--- src/rtl/adc_capture_pkg.sv ---
// adc_capture_pkg: shared encodings for the ADC capture engine.
//   MODE_*  : trigger-mode values presented on cfg_mode
//   state_t : capture FSM state encoding
package adc_capture_pkg;

  localparam logic [1:0] MODE_FREE = 2'd0;
  localparam logic [1:0] MODE_RISE = 2'd1;
  localparam logic [1:0] MODE_FALL = 2'd2;
  localparam logic [1:0] MODE_EXT  = 2'd3;

  typedef enum logic [1:0] {
    ST_IDLE    = 2'd0,
    ST_ARMED   = 2'd1,
    ST_CAPTURE = 2'd2
  } state_t;

endpackage

--- src/rtl/sync_fifo.sv ---
// sync_fifo: single-clock FIFO with a registered (show-ahead) output stage.
// Capacity is DEPTH entries counting the output register, so "full" means
// DEPTH words are held in total. A write is accepted when full if the output
// word is consumed in the same cycle.
// Ports:
//   clk, rst              : clock, synchronous active-high reset
//   wr_en, wr_data        : write request and data
//   wr_accept             : write request taken this cycle
//   full, empty           : occupancy flags
//   rd_ready              : consumer ready (AXI-Stream style)
//   rd_valid, rd_data     : registered output word; held while not consumed
module sync_fifo #(
  parameter int WIDTH = 17,
  parameter int DEPTH = 16
) (
  input  logic             clk,
  input  logic             rst,
  input  logic             wr_en,
  input  logic [WIDTH-1:0] wr_data,
  output logic             wr_accept,
  output logic             full,
  output logic             empty,
  input  logic             rd_ready,
  output logic             rd_valid,
  output logic [WIDTH-1:0] rd_data
);

  localparam int AW = (DEPTH > 1) ? $clog2(DEPTH) : 1;

  logic [WIDTH-1:0] mem [DEPTH];
  logic [AW-1:0]    wr_ptr, rd_ptr;
  logic [AW:0]      count;
  logic             rd_fire, push, pop;

  assign rd_fire   = rd_valid & rd_ready;
  assign full      = (count + {{AW{1'b0}}, rd_valid}) == (AW+1)'(DEPTH);
  assign empty     = ~rd_valid;
  assign wr_accept = wr_en & (~full | rd_fire);
  assign push      = wr_accept;
  // refill the output register whenever it is empty or being drained
  assign pop       = (count != '0) & (~rd_valid | rd_fire);

  always_ff @(posedge clk) begin
    if (push) mem[wr_ptr] <= wr_data;
  end

  always_ff @(posedge clk) begin
    if (rst) begin
      wr_ptr   <= '0;
      rd_ptr   <= '0;
      count    <= '0;
      rd_valid <= 1'b0;
      rd_data  <= '0;
    end else begin
      if (push) wr_ptr <= wr_ptr + 1'b1;
      if (pop) begin
        rd_data  <= mem[rd_ptr];
        rd_ptr   <= rd_ptr + 1'b1;
        rd_valid <= 1'b1;
      end else if (rd_fire) begin
        rd_valid <= 1'b0;
      end
      count <= count + {{AW{1'b0}}, push} - {{AW{1'b0}}, pop};
    end
  end

endmodule

--- src/rtl/adc_capture_mc.sv ---
// adc_capture_mc: multi-channel ADC capture engine. Samples CHANNELS lanes on
// each adc_clk rising edge, decimates, waits for an armed trigger, then
// streams one FRAME_LEN-beat frame over AXI4-Stream through sync_fifo.
// Optional feature macro: ADC_CAPTURE_EXT_TRIG_EN enables the ext_trig
// synchroniser and mode 3; without it mode 3 acts as free-run.
// Ports:
//   axi_aclk, axi_areset  : clock, synchronous active-high reset
//   adc_clk, adc_data     : sample strobe and packed lanes
//   cfg_*                 : arm pulse, trigger mode/level/lane, decimation
//   ext_trig              : asynchronous external trigger
//   axis_*                : AXI4-Stream output (tdata = lanes, tlast = end of frame)
//   busy, done, overflow  : status (ARMED/CAPTURE, last beat written, sticky drop)
//
// state      | meaning
// ST_IDLE    | waiting for cfg_arm
// ST_ARMED   | evaluating kept samples against the trigger condition
// ST_CAPTURE | writing kept samples to the FIFO until the last beat
module adc_capture_mc
  import adc_capture_pkg::*;
#(
  parameter int CHANNELS   = 2,
  parameter int DATA_W     = 8,
  parameter int FRAME_LEN  = 256,
  parameter int FIFO_DEPTH = 16,
  parameter int DECIM_W    = 8,
  localparam int LW        = CHANNELS * DATA_W,
  localparam int CH_W      = (CHANNELS > 1) ? $clog2(CHANNELS) : 1
) (
  input  logic              axi_aclk,
  input  logic              axi_areset,
  input  logic              adc_clk,
  input  logic [LW-1:0]     adc_data,
  input  logic              cfg_arm,
  input  logic [1:0]        cfg_mode,
  input  logic [DATA_W-1:0] cfg_level,
  input  logic [CH_W-1:0]   cfg_chan,
  input  logic [DECIM_W-1:0] cfg_decim,
  input  logic              ext_trig,
  output logic              axis_tvalid,
  input  logic              axis_tready,
  output logic [LW-1:0]     axis_tdata,
  output logic              axis_tlast,
  output logic              busy,
  output logic              done,
  output logic              overflow
);

  localparam int BW = $clog2(FRAME_LEN);

  state_t              state, state_nxt;
  logic                clk_d, strobe, smp_stb, keep, trig, ext_hit;
  logic [LW-1:0]       smp;
  logic [DECIM_W-1:0]  dec_cnt;
  logic [DATA_W-1:0]   lane_val, prev;
  logic                prev_valid;
  logic [BW-1:0]       beat_cnt;
  logic                last_beat, arm_clr, wr_en, wr_accept;
  logic                unused_full, unused_empty;
  logic [LW:0]         fifo_out;

  assign strobe    = adc_clk & ~clk_d;
  assign keep      = smp_stb & (dec_cnt == '0);
  assign last_beat = beat_cnt == BW'(FRAME_LEN - 1);
  assign busy      = (state != ST_IDLE);

  always_comb begin
    lane_val = '0;
    for (int k = 0; k < CHANNELS; k++)
      if (cfg_chan == CH_W'(k)) lane_val = smp[k*DATA_W +: DATA_W];
  end

`ifdef ADC_CAPTURE_EXT_TRIG_EN
  logic ext_s1, ext_s2, ext_d, ext_seen;

  // an edge seen while armed stays latched until a later kept sample uses it
  always_ff @(posedge axi_aclk) begin
    if (axi_areset) begin
      ext_s1   <= 1'b0;
      ext_s2   <= 1'b0;
      ext_d    <= 1'b0;
      ext_seen <= 1'b0;
    end else begin
      ext_s1 <= ext_trig;
      ext_s2 <= ext_s1;
      ext_d  <= ext_s2;
      if (arm_clr) ext_seen <= 1'b0;
      else if (state == ST_ARMED && ext_s2 && !ext_d) ext_seen <= 1'b1;
    end
  end
  assign ext_hit = ext_seen | (ext_s2 & ~ext_d);
`else
  logic unused_ext;
  assign unused_ext = ext_trig;
  assign ext_hit    = 1'b1;
`endif

  always_comb begin
    trig = 1'b0;
    case (cfg_mode)
      MODE_FREE: trig = 1'b1;
      MODE_RISE: trig = prev_valid && (prev <  cfg_level) && (lane_val >= cfg_level);
      MODE_FALL: trig = prev_valid && (prev >= cfg_level) && (lane_val <  cfg_level);
      MODE_EXT:  trig = ext_hit;
      default:   trig = 1'b0;
    endcase
  end

  assign wr_en = keep && ((state == ST_ARMED && trig) || state == ST_CAPTURE);

  always_comb begin
    state_nxt = state;
    arm_clr   = 1'b0;
    case (state)
      ST_IDLE: if (cfg_arm) begin
        state_nxt = ST_ARMED;
        arm_clr   = 1'b1;
      end
      // a dropped trigger beat still starts the frame; beat 0 is the next accepted sample
      ST_ARMED:   if (wr_en) state_nxt = ST_CAPTURE;
      ST_CAPTURE: if (wr_accept && last_beat) state_nxt = ST_IDLE;
      default:    state_nxt = ST_IDLE;
    endcase
  end

  always_ff @(posedge axi_aclk) begin
    if (axi_areset) state <= ST_IDLE;
    else            state <= state_nxt;
  end

  always_ff @(posedge axi_aclk) begin
    if (axi_areset) begin
      clk_d      <= 1'b0;
      smp_stb    <= 1'b0;
      smp        <= '0;
      dec_cnt    <= '0;
      prev       <= '0;
      prev_valid <= 1'b0;
      beat_cnt   <= '0;
      overflow   <= 1'b0;
      done       <= 1'b0;
    end else begin
      clk_d   <= adc_clk;
      smp_stb <= strobe;
      if (strobe) smp <= adc_data;
      if (arm_clr) begin
        dec_cnt    <= '0;
        prev       <= '0;
        prev_valid <= 1'b0;
        beat_cnt   <= '0;
        overflow   <= 1'b0;
      end else begin
        if (smp_stb) dec_cnt <= (dec_cnt >= cfg_decim) ? '0 : dec_cnt + 1'b1;
        if (state == ST_ARMED && keep && !trig) begin
          prev       <= lane_val;
          prev_valid <= 1'b1;
        end
        if (wr_accept) beat_cnt <= last_beat ? '0 : beat_cnt + 1'b1;
        if (wr_en && !wr_accept) overflow <= 1'b1;
      end
      done <= wr_accept & last_beat;
    end
  end

  sync_fifo #(
    .WIDTH (LW + 1),
    .DEPTH (FIFO_DEPTH)
  ) u_fifo (
    .clk       (axi_aclk),
    .rst       (axi_areset),
    .wr_en     (wr_en),
    .wr_data   ({last_beat, smp}),
    .wr_accept (wr_accept),
    .full      (unused_full),
    .empty     (unused_empty),
    .rd_ready  (axis_tready),
    .rd_valid  (axis_tvalid),
    .rd_data   (fifo_out)
  );

  assign axis_tdata = fifo_out[LW-1:0];
  assign axis_tlast = fifo_out[LW];

endmodule

--- config.mk ---
export PLATFORM = asap7
export DESIGN_NAME = adc_capture_mc
export DESIGN_NICKNAME = d
export VERILOG_FILES = /design/src/rtl/adc_capture_pkg.sv /design/src/rtl/sync_fifo.sv /design/src/rtl/adc_capture_mc.sv
export SDC_FILE = /design/constraint.sdc
export NUM_CORES = 1
export LEC_CHECK = 0
export BUFFER_PORTS_ARGS = -buffer_cell BUFx4_ASAP7_75t_R
export CAP_MARGIN = 20
export CORE_AREA = 1.5 1.5 33.5 33.7
export CORNER = TC
export CTS_BUF_LIST = BUFx16f_ASAP7_75t_R
export DETAILED_ROUTE_END_ITERATION = 10
export DIE_AREA = 0 0 35 35.2
export PLACE_DENSITY_LB_ADDON = 0.3
export SYNTH_ARGS = -nofsm -noshare
export SYNTH_HDL_FRONTEND = slang
export SYNTH_SLANG_ARGS = --single-unit
--- constraint.sdc ---
# times in ps, capacitances in fF
create_clock -name axi_aclk -period 685 [get_ports axi_aclk]
set_clock_uncertainty 10 [all_clocks]
set_input_delay 68.5 -clock axi_aclk [delete_from_list [all_inputs] [get_ports axi_aclk]]
set_output_delay 68.5 -clock axi_aclk [all_outputs]
set_load 10 [all_outputs]
After elaboration in Yosys (flattened, before gate mapping):

Memories as Yosys holds them, arrays and structs flattened. A register that Yosys moved wholly into a read port is not among the register bits.
Cells that the tools add are included.

* order comparisons: 5
* bitwise logic cells: 11
* reductions and logical operators: 22
* multiply operators: 0
* shift operators: 0
* div/mod/pow operators: 0
* $add $sub $neg: 7
* muxes and demuxes: 14
* equality and inequality tests: 10

Operators with widths (number)
* $ge 8x8->1: 3
* $mux 8: 3
* $add 8x1->8 const B: 2
* $lt 8x8->1: 2
* $add 5x1->5: 2
* $logic_and 1x1->1: 10
* $add 4x1->4 const B: 2
* $eq 8x8->1 const B: 1
* $logic_not 8->1: 1
* $and 1x1->1: 6
* $eq 2x2->1 const B: 3
* $mux 1: 6
* $mux 2: 3
* $pmux 2 s3: 1
* $eq 5x5->1 const B: 1
* $reduce_bool 5->1: 1
* $sub 5x1->5: 1
* $eq 2x1->1 const B: 2
* $logic_not 2->1: 2
* $ne 2x1->1 const B: 2
* $reduce_bool 2->1: 2
* $reduce_or 2->1: 2
* $not 1->1: 3
* $pmux 1 s3: 1
* other kinds (5): 7

* bits in read-only memories: 0
* latch bits: 0
* bits in registers: 61
* memories: 1
* logic and storage cells: 84
* memory bits (writable): 272

Memories
* u_fifo.mem: words 16, width 17, read ports 1, clocked after Yosys merged registers in 1, write ports 1, line sync_fifo.sv:30 `logic [WIDTH-1:0] mem [DEPTH];`

Longest topological paths before layout:

Gate-level depths: netlist of run 1.

* depth after elaboration: 11
* mapped depth: 17
* gate-level depth less buffers: 15

Hierarchy:

From an unflattened synthesis of run 1, not the netlist that was laid out.

* cell total of the unflattened synthesis: 2103
* area total of the unflattened synthesis: 255.544 um^2

By module, submodules not included
* sync_fifo: seq. area each 88.355 um^2, times used 1, area an instance 217.242 um^2, cells each 1804
* adc_capture_mc: seq. area each 13.705 um^2, times used 1, area an instance 38.302 um^2, cells each 299

Worst setup path after synthesis of run 1:

No wires, ideal clock.

* path type: input port to flip-flop
* from: input cfg_chan
* to: register u_fifo.count[4]
* setup slack: 150.6 ps
* stages: 17
* library setup time: 19.2 ps
* data arrival time: 505.2 ps
* cell sequence: BUFx3 AND2x4 AO21x1 OA211x2 OR4x1 AO21x1 AO21x1 AO21x2 AO21x1 BUFx2 AND2x2 OAI21x1 FAx1 INVx1 NOR2x1 OR4x1 INVx1

* longest elaborated chain between the ends: 10
* elaborated cells on any way between the ends: 12
* those cells by class: 2 x add/sub; 2 x order compare; 2 x mux; 1 x bitwise; 5 x reduce/logical

Ends and longest elaborated chain
* start, declared: line adc_capture_mc.sv:36 `input logic [CH_W-1:0] cfg_chan,`
* $mux 8 (*): line adc_capture_mc.sv:69 `if (cfg_chan == CH_W'(k)) lane_val = smp[k*DATA_W +: DATA_W];`
* $ge 8x8->1 or $lt 8x8->1 (tied branches): line adc_capture_mc.sv:101, adc_capture_mc.sv:102
* $logic_and 1x1->1 (on tied branches): line adc_capture_mc.sv:101, adc_capture_mc.sv:102
* $pmux 1 s3 (*): line adc_capture_mc.sv:99 `case (cfg_mode)`
* $logic_and 1x1->1 (*): line adc_capture_mc.sv:108 `assign wr_en = keep && ((state == ST_ARMED && trig) || state == ST_CAPTURE);`
* $logic_or 1x1->1 (*): line adc_capture_mc.sv:108
* $logic_and 1x1->1 (*): line adc_capture_mc.sv:108
* $and 1x1->1 (*): line sync_fifo.sv:38 `assign wr_accept = wr_en & (~full | rd_fire);`
* $add 5x1->5 (*): line sync_fifo.sv:63 `count <= count + {{AW{1'b0}}, push} - {{AW{1'b0}}, pop};`
* $sub 5x1->5 (*): line sync_fifo.sv:63
* end signal, assigned: line sync_fifo.sv:63
* end, declared: line sync_fifo.sv:32 `logic [AW:0] count;`

Every way passes the cells marked *; elsewhere a longest branch is shown, timed or not.
A chain may end at the register's enable or synchronous reset.

Worst setup path in the final report of run 1:

* from: register smp[12]
* to: memory u_fifo.mem[4][0]

* longest elaborated chain between the ends: 10
* elaborated cells on any way between the ends: 12
* those cells by class: 2 x order compare; 4 x mux; 1 x bitwise; 5 x reduce/logical

Ends and longest elaborated chain
* start, declared: line adc_capture_mc.sv:52 `logic [LW-1:0] smp;`
* start signal, assigned: line adc_capture_mc.sv:144 `if (strobe) smp <= adc_data;`
* $mux 8 (*): line adc_capture_mc.sv:69
* $ge 8x8->1 or $lt 8x8->1 (tied branches): line adc_capture_mc.sv:101, adc_capture_mc.sv:102
* $logic_and 1x1->1 (on tied branches): line adc_capture_mc.sv:101, adc_capture_mc.sv:102
* $pmux 1 s3 (*): line adc_capture_mc.sv:99
* $logic_and 1x1->1 (*): line adc_capture_mc.sv:108
* $logic_or 1x1->1 (*): line adc_capture_mc.sv:108
* $logic_and 1x1->1 (*): line adc_capture_mc.sv:108
* $and 1x1->1 (*): line sync_fifo.sv:38
* $mux 1 (*): line sync_fifo.sv:44 `if (push) mem[wr_ptr] <= wr_data;`
* $mux 1 (not written as such) (*): line sync_fifo.sv:44
* end, declared: line sync_fifo.sv:30

Marked as above.

==> out/metrics.cfg, run 1 <==
[yosys]
synth_compound_area_frac = 0.250
yosysSeqAreaShare = 0.402
synth_comb_area_leader = compound AO/OA/AOI/OAI gates
synth_cells = 1968
synthXorXnorAreaFrac = 0.0103
avgSynthCellArea_um2 = 0.129
ys_async_sr_fraction = 0
synth_simple_gate_area_frac = 0.245
syn_area_um2 = 254
yosys_warnings = 1
syn_nets = 2010
yosys.area_share.adder = 0.00442
synth-main-ff-cell = DFFHQNx1
yosysUniqueCellTypes = 38
ys_ff_latch = 350

[sta]
period_minus_slack_ps = 538
worst-slew-pin-transition_ps = 290
period_share = 0.786
finalSetupViolations = 0
fin_setup_tns_ps = 0
drv_slew = 0
hold_viol = 0
slew_headroom = 0.0924
rsz0062_at_grt = no
fmax_ghz = 1.86

[finish]
antenna_cells = 0
layout.nets = 1968
stdcell_area_um2 = 267
syn2layout_area_growth_pct = 5.11
drive_gt1_frac = 0.358
fillers = 4321

[die]
core_um2 = 1020
die_w_um = 35
fp-row-count = 118
die_h_um = 35.2
start_util = 0.249
die_area_um2 = 1230
pin_count = 62

[cts]
path_clk_slew_ps = 16
clock_sinks = 350
cts_tree = done
numCtsBuffers = 20
cts_hold_buf = 1
root_buffer = BUFx16f
clk_path_buf_depth = 3
htree_levels = 1
clock_latency_ps = 77
cts-resized-gates = 0
post-cts-setup-buffers = 0

[setup_path]
cp_cell_sequence = AND2x4 > AO21x1 > OA211x2 > OR4x1 > AO21x1 > AO21x1 > AO21x2 > AOI21x1 > BUFx3 > AND4x1 > BUFx6f > AOI21x1
path_buf_inv = 2
cp.required_ps = 739
endpoint_kind = register
crit_fanout = 11
critical_path.top_delay_family = compound AO/OA/AOI/OAI gates
cp.arrival_ps = 593
cp_slowest_cell = AND4x1
startpoint_type = register
crit_type = register to register
max_stage_delay_ps = 85
path_common_cell = AO21x1

[power_and_ir_drop]
cellPowerDensity_nw_per_um2 = 6510
total_power_uw = 1740
peakVddDrop_v = 0.00329
cellLeakagePower_uw = 0.265

[detailed_routing]
wl_m3_um = 2830
antenna_left = 0
wl_um = 6000
drt_first_pass_iters = 4
vias = 17000
vias_per_cell = 7.59
wl_per_cell_um = 2.68
detail_route.iter0.violations = 327
wl_m2_um = 2710
route.m4.wl_um = 386
drc = 0

[placed_design]
gp_congestion = 0.547
place_area_um2 = 259
hpwl_um = 3870
io_buffers = 60

[global_route]
grt_pass1_vias = 15200
grt_overflow = 0
grt_pass1_wl_um = 8900
grt_use_total = 0.0572
grt_max_degree = 102

[worst_hold_path]
hold_path_class = input port to register

[job]
maxCapViolCount = 0

[status]
status = completed

[stage by stage]
step | cells | setup WS (ps) | hold WS (ps) | utilization
2_1_floorplan | 1968 | 151 | 45.3 | -
3_3_place_gp | 2199 | 111 | 48.6 | 0.254
3_5_place_dp | 2199 | 114 | 48.4 | 0.254
4_1_cts | 2236 | 147 | 0.762 | 0.262
5_1_grt | 2236 | 128 | 2.68 | 0.262
6_report | 2236 | 147 | 10.0 | 0.262
[synthesized netlist by cell type, types with 7 or more instances]
library cell / n / area [um2]
OAI21x1: 13 / 1.52
AND4x1: 15 / 1.53
AND3x1: 64 / 5.60
BUFx2: 131 / 9.55
BUFx3: 15 / 1.31
OR4x1: 7 / 0.714
AO21x1: 24 / 2.10
XNOR2x2: 8 / 1.28
NAND2x1: 190 / 16.6
BUFx6f: 19 / 2.77
OR2x2: 13 / 1.14
AO211x2: 17 / 3.97
MAJx2: 7 / 0.919
INVx1: 191 / 8.35
OA21x2: 24 / 2.45
AND2x2: 289 / 25.3
OR3x1: 106 / 9.27
OA211x2: 184 / 21.5
NOR2x1: 8 / 0.700
DFFHQNx1: 350 / 102
AOI21x1: 261 / 30.4
[flip-flops by register name (all words and copies together) (netlist names), 5 cells and up]
register / flops
u_fifo.mem: 272
prev: 8
u_fifo.count: 5
u_fifo.rd_data: 17
beat_cnt: 8
dec_cnt: 8
smp: 16
[metal layers]
| metal | vias up | part of all wire | GRT usage |
|---|---|---|---|
| M3 | 684 | 0.47 | 0.114 |
| M4 | 55 | 0.064 | 0.0101 |
| M2 | 9771 | 0.45 | 0.147 |
| M6 | 0 | 0 | 0 |
| M7 | - | 0 | 0 |
| M1 | 6451 | - | - |
| M5 | 0 | 0.013 | 0.00619 |
[cell families (layout without fill, tap and decap cells)]
family	count (synthesis)	count (layout)
and+or+nand+nor	699	699
AOI/OAI and AO/OA	534	534
buffers and inverters	361	333
DFF	350	350
xor gates and xnor gates	16	16
adders and majority gates	8	8
[cell usage in the layout (no fill, tap or decap), types with 3 or more instances in the layout]
cell and instances:
OA211x2 184, OR2x2 13, BUFx4 60, OR3x1 106, BUFx16f 23, NAND2x1 190
XNOR2x2 8, BUFx6f 3, DFFHQNx1 348, OR4x1 7, OAI21x1 13, AND5x2 3
AOI21x1 261, AO22x1 3, BUFx3 40, OA21x2 24, AND2x2 289, INVx2 9
AND3x1 64, AO21x1 24, AND4x1 15, AO211x2 17, XNOR2x1 4, MAJx2 7
NOR2x1 8, INVx1 196, XOR2x2 4
[report_power, final]
group | switching [uW] | internal, uW
Clock | 217 | 235
Sequential | 38.2 | 675
Combinational | 310 | 264
Total | 565 | 1170
[layout make-up]
cell class | instances | area [um2] | area share
well taps | 296 | 8.63 | 0.0323
clock inverters | 13 | 0.671 | 0.00251
repair buffers | 105 | 10.3 | 0.0387
inverters | 192 | 8.43 | 0.0316
clock buffers | 23 | 7.38 | 0.0276
flip-flops and latches | 350 | 102 | 0.382
multi-input cells | 1257 | 130 | 0.485
[worst paths after layout]
path	startpoint	endpoint	slack (ps)	depth (start not counted)
worst max-delay path	smp[12]$_SDFFE_PP0P_	u_fifo.mem[4][0]$_DFFE_PP_	147	12
worst min-delay path	adc_clk	smp_stb$_SDFF_PP0_	10	2
worst max register to register	smp[12]$_SDFFE_PP0P_	u_fifo.mem[4][0]$_DFFE_PP_	147	12
worst min register to register	clk_d$_SDFF_PP0_	smp_stb$_SDFF_PP0_	49	1
Power figures use the tool's default switching activity.
==> run 2, diff against run 1 <==
Clock period 685 ps to 560 ps, I/O delays scaled along.
==> out/metrics.cfg, run 2 (same netlist as run 1, synthesis figures left out) <==
[setup_path]
max_stage_delay_ps = 72
crit_fanout = 22
cp_cell_sequence = AND2x4 > AO21x1 > OA211x2 > OR4x1 > AO21x1 > AO21x1 > AO21x2 > AOI21x1 > BUFx3 > AND4x1 > BUFx6f > AOI21x1
cp.required_ps = 614
path_buf_inv = 2
cp.arrival_ps = 569
reg2reg_depth = 12
endpoint_kind = register
crit_type = register to register
critical_path.top_delay_family = compound AO/OA/AOI/OAI gates
startpoint_type = register
r2r_end = u_fifo.mem[12][14]$_DFFE_PP_
r2r_setup_slack_ps = 45
timing.rr.start = smp[12]$_SDFFE_PP0P_
path_common_cell = AO21x1
cp_slowest_cell = AND4x1

[cts]
cts_tree = done
htree_levels = 1
path_clk_slew_ps = 17
post-cts-setup-buffers = 0
clock_sinks = 350
clock_latency_ps = 77
root_buffer = BUFx16f
clk_path_buf_depth = 3
numCtsBuffers = 20
cts-resized-gates = 0

[global_route]
grt_pass1_vias = 15300
grt_max_degree = 91
grt_pass1_wl_um = 9020
grt_use_total = 0.0582
grt_overflow = 0

[detailed_routing]
vias_per_cell = 7.51
antenna_left = 0
vias = 16900
drt_first_pass_iters = 4
wl_um = 6090
drc = 0
wl_per_cell_um = 2.72
detail_route.iter0.violations = 344

[placed_design]
io_buffers = 60
hpwl_um = 3950
gp_congestion = 0.540
pre_cts_ws_ps = 36.5

[sta]
period_share = 0.919
fmax_ghz = 1.94
period_minus_slack_ps = 515
worst-slew-pin-transition_ps = 197
finalSetupViolations = 0
rsz0062_at_grt = no
hold_viol = 0
drv_slew = 0
fin_setup_tns_ps = 0
layout_setup_ws_ps = 45.2
slew_headroom = 0.385

[status]
status = completed

[finish]
drive_gt1_frac = 0.361
syn2layout_area_growth_pct = 5.29
top_regs = u_fifo.mem: 272 flops, u_fifo.rd_data: 17 flops, smp: 16 flops
antenna_cells = 0
final_cell_mix = DFFHQNx1, AND2x2, AOI21x1
largest_reg_flops = 272
fillers = 4345
max_flop_register = u_fifo.mem
final_common_cell = DFFHQNx1
layout.nets = 1976

[power_and_ir_drop]
cellPowerDensity_nw_per_um2 = 7920
peakVddDrop_v = 0.00313
cellLeakagePower_uw = 0.266

[worst_hold_path]
hold_end = smp[1]$_SDFFE_PP0P_
hold_path_depth = 2
min_from = adc_data[1]
hold_path_class = input port to register

[job]
maxCapViolCount = 0

[die]
core_um2 = 1020
start_util = 0.249
fp-row-count = 118
die_w_um = 35
die_h_um = 35.2
die_area_um2 = 1230
pin_count = 62

-- run 2: cell types whose count changed in the layout (fill, tap and decap cells not counted) --
cell,previous run,this run
INVx3,0,2
BUFx3,40,45
INVx2,9,8
INVx1,196,195
BUFx2,1,3
BUFx6f,3,4
BUFx16f,23,22
-- run 2: area by class of cell --
| cell class | count | area, um2 | share of cell area |
|---|---|---|---|
| Sequential cell | 350 | 102 | 0.382 |
| Inverter | 192 | 8.43 | 0.0315 |
| Timing Repair Buffer | 113 | 11.1 | 0.0414 |
| Clock inverter | 13 | 0.714 | 0.00267 |
| Tap cell | 296 | 8.63 | 0.0323 |
| Multi-Input combinational cell | 1257 | 130 | 0.484 |
| Clock buffer | 22 | 7.06 | 0.0264 |
-- run 2: worst max path at each step --
stage                    startpoint                           end  slack (ps)  cells after the start
2_1_floorplan              cfg_chan    u_fifo.count[4]$_SDFF_PP0_          38                     17
3_3_place_gp               cfg_chan    u_fifo.count[4]$_SDFF_PP0_          37                     16
3_5_place_dp               cfg_chan    u_fifo.count[4]$_SDFF_PP0_          37                     16
4_1_cts        smp[12]$_SDFFE_PP0P_   u_fifo.mem[12][9]$_DFFE_PP_          51                     12
5_1_grt        smp[12]$_SDFFE_PP0P_  u_fifo.mem[12][14]$_DFFE_PP_          35                     12
6_report       smp[12]$_SDFFE_PP0P_  u_fifo.mem[12][14]$_DFFE_PP_          45                     12
-- run 2: per-stage QoR --
| stage | instances | instance area [um2] | util | power (uW) | hold WS [ps] |
|---|---|---|---|---|---|
| 6_report | 2243 | 267 | 0.263 | 2120 | 8.12 |
| 5_1_grt | 2243 | 267 | 0.263 | 2180 | 3.06 |
| 4_1_cts | 2243 | 267 | 0.263 | 2140 | 0.859 |
| 3_5_place_dp | 2205 | 260 | 0.255 | 1610 | 48.8 |
| 3_3_place_gp | 2205 | 260 | 0.255 | 1610 | 48.7 |
| 2_1_floorplan | 1968 | 254 | - | 1500 | 45.3 |
-- run 2: routing by layer --
layer	routed length [um]	GRT usage	share of wire	vias up
M7	0	0	0	-
M6	0	0	0	0
M5	78	0.00632	0.013	0
M4	466	0.0131	0.076	64
M3	2850	0.115	0.47	682
M2	2690	0.148	0.44	9645
M1	-	-	-	6462
-- run 2: what timing repair did --
item                       in CTS  in global routing
hold buffers                    3                  0
hold endpoints to repair        4                  0
setup endpoints to repair       0                  0
-- run 2: report_power, final --
part	total [uW]	internal (uW)	switching (uW)
logic	711	324	387
registers	867	825	42.3
clock network	542	276	266
-- run 2: worst register-to-register path, stage delays in order, from the launching register on --
cell	delay [ps]
DFFHQNx1	65
AND2x4	30
AO21x1	29
OA211x2	40
OR4x1	33
AO21x1	29
AO21x1	29
AO21x2	39
AOI21x1	19
BUFx3	45
AND4x1	78
BUFx6f	40
AOI21x1	17
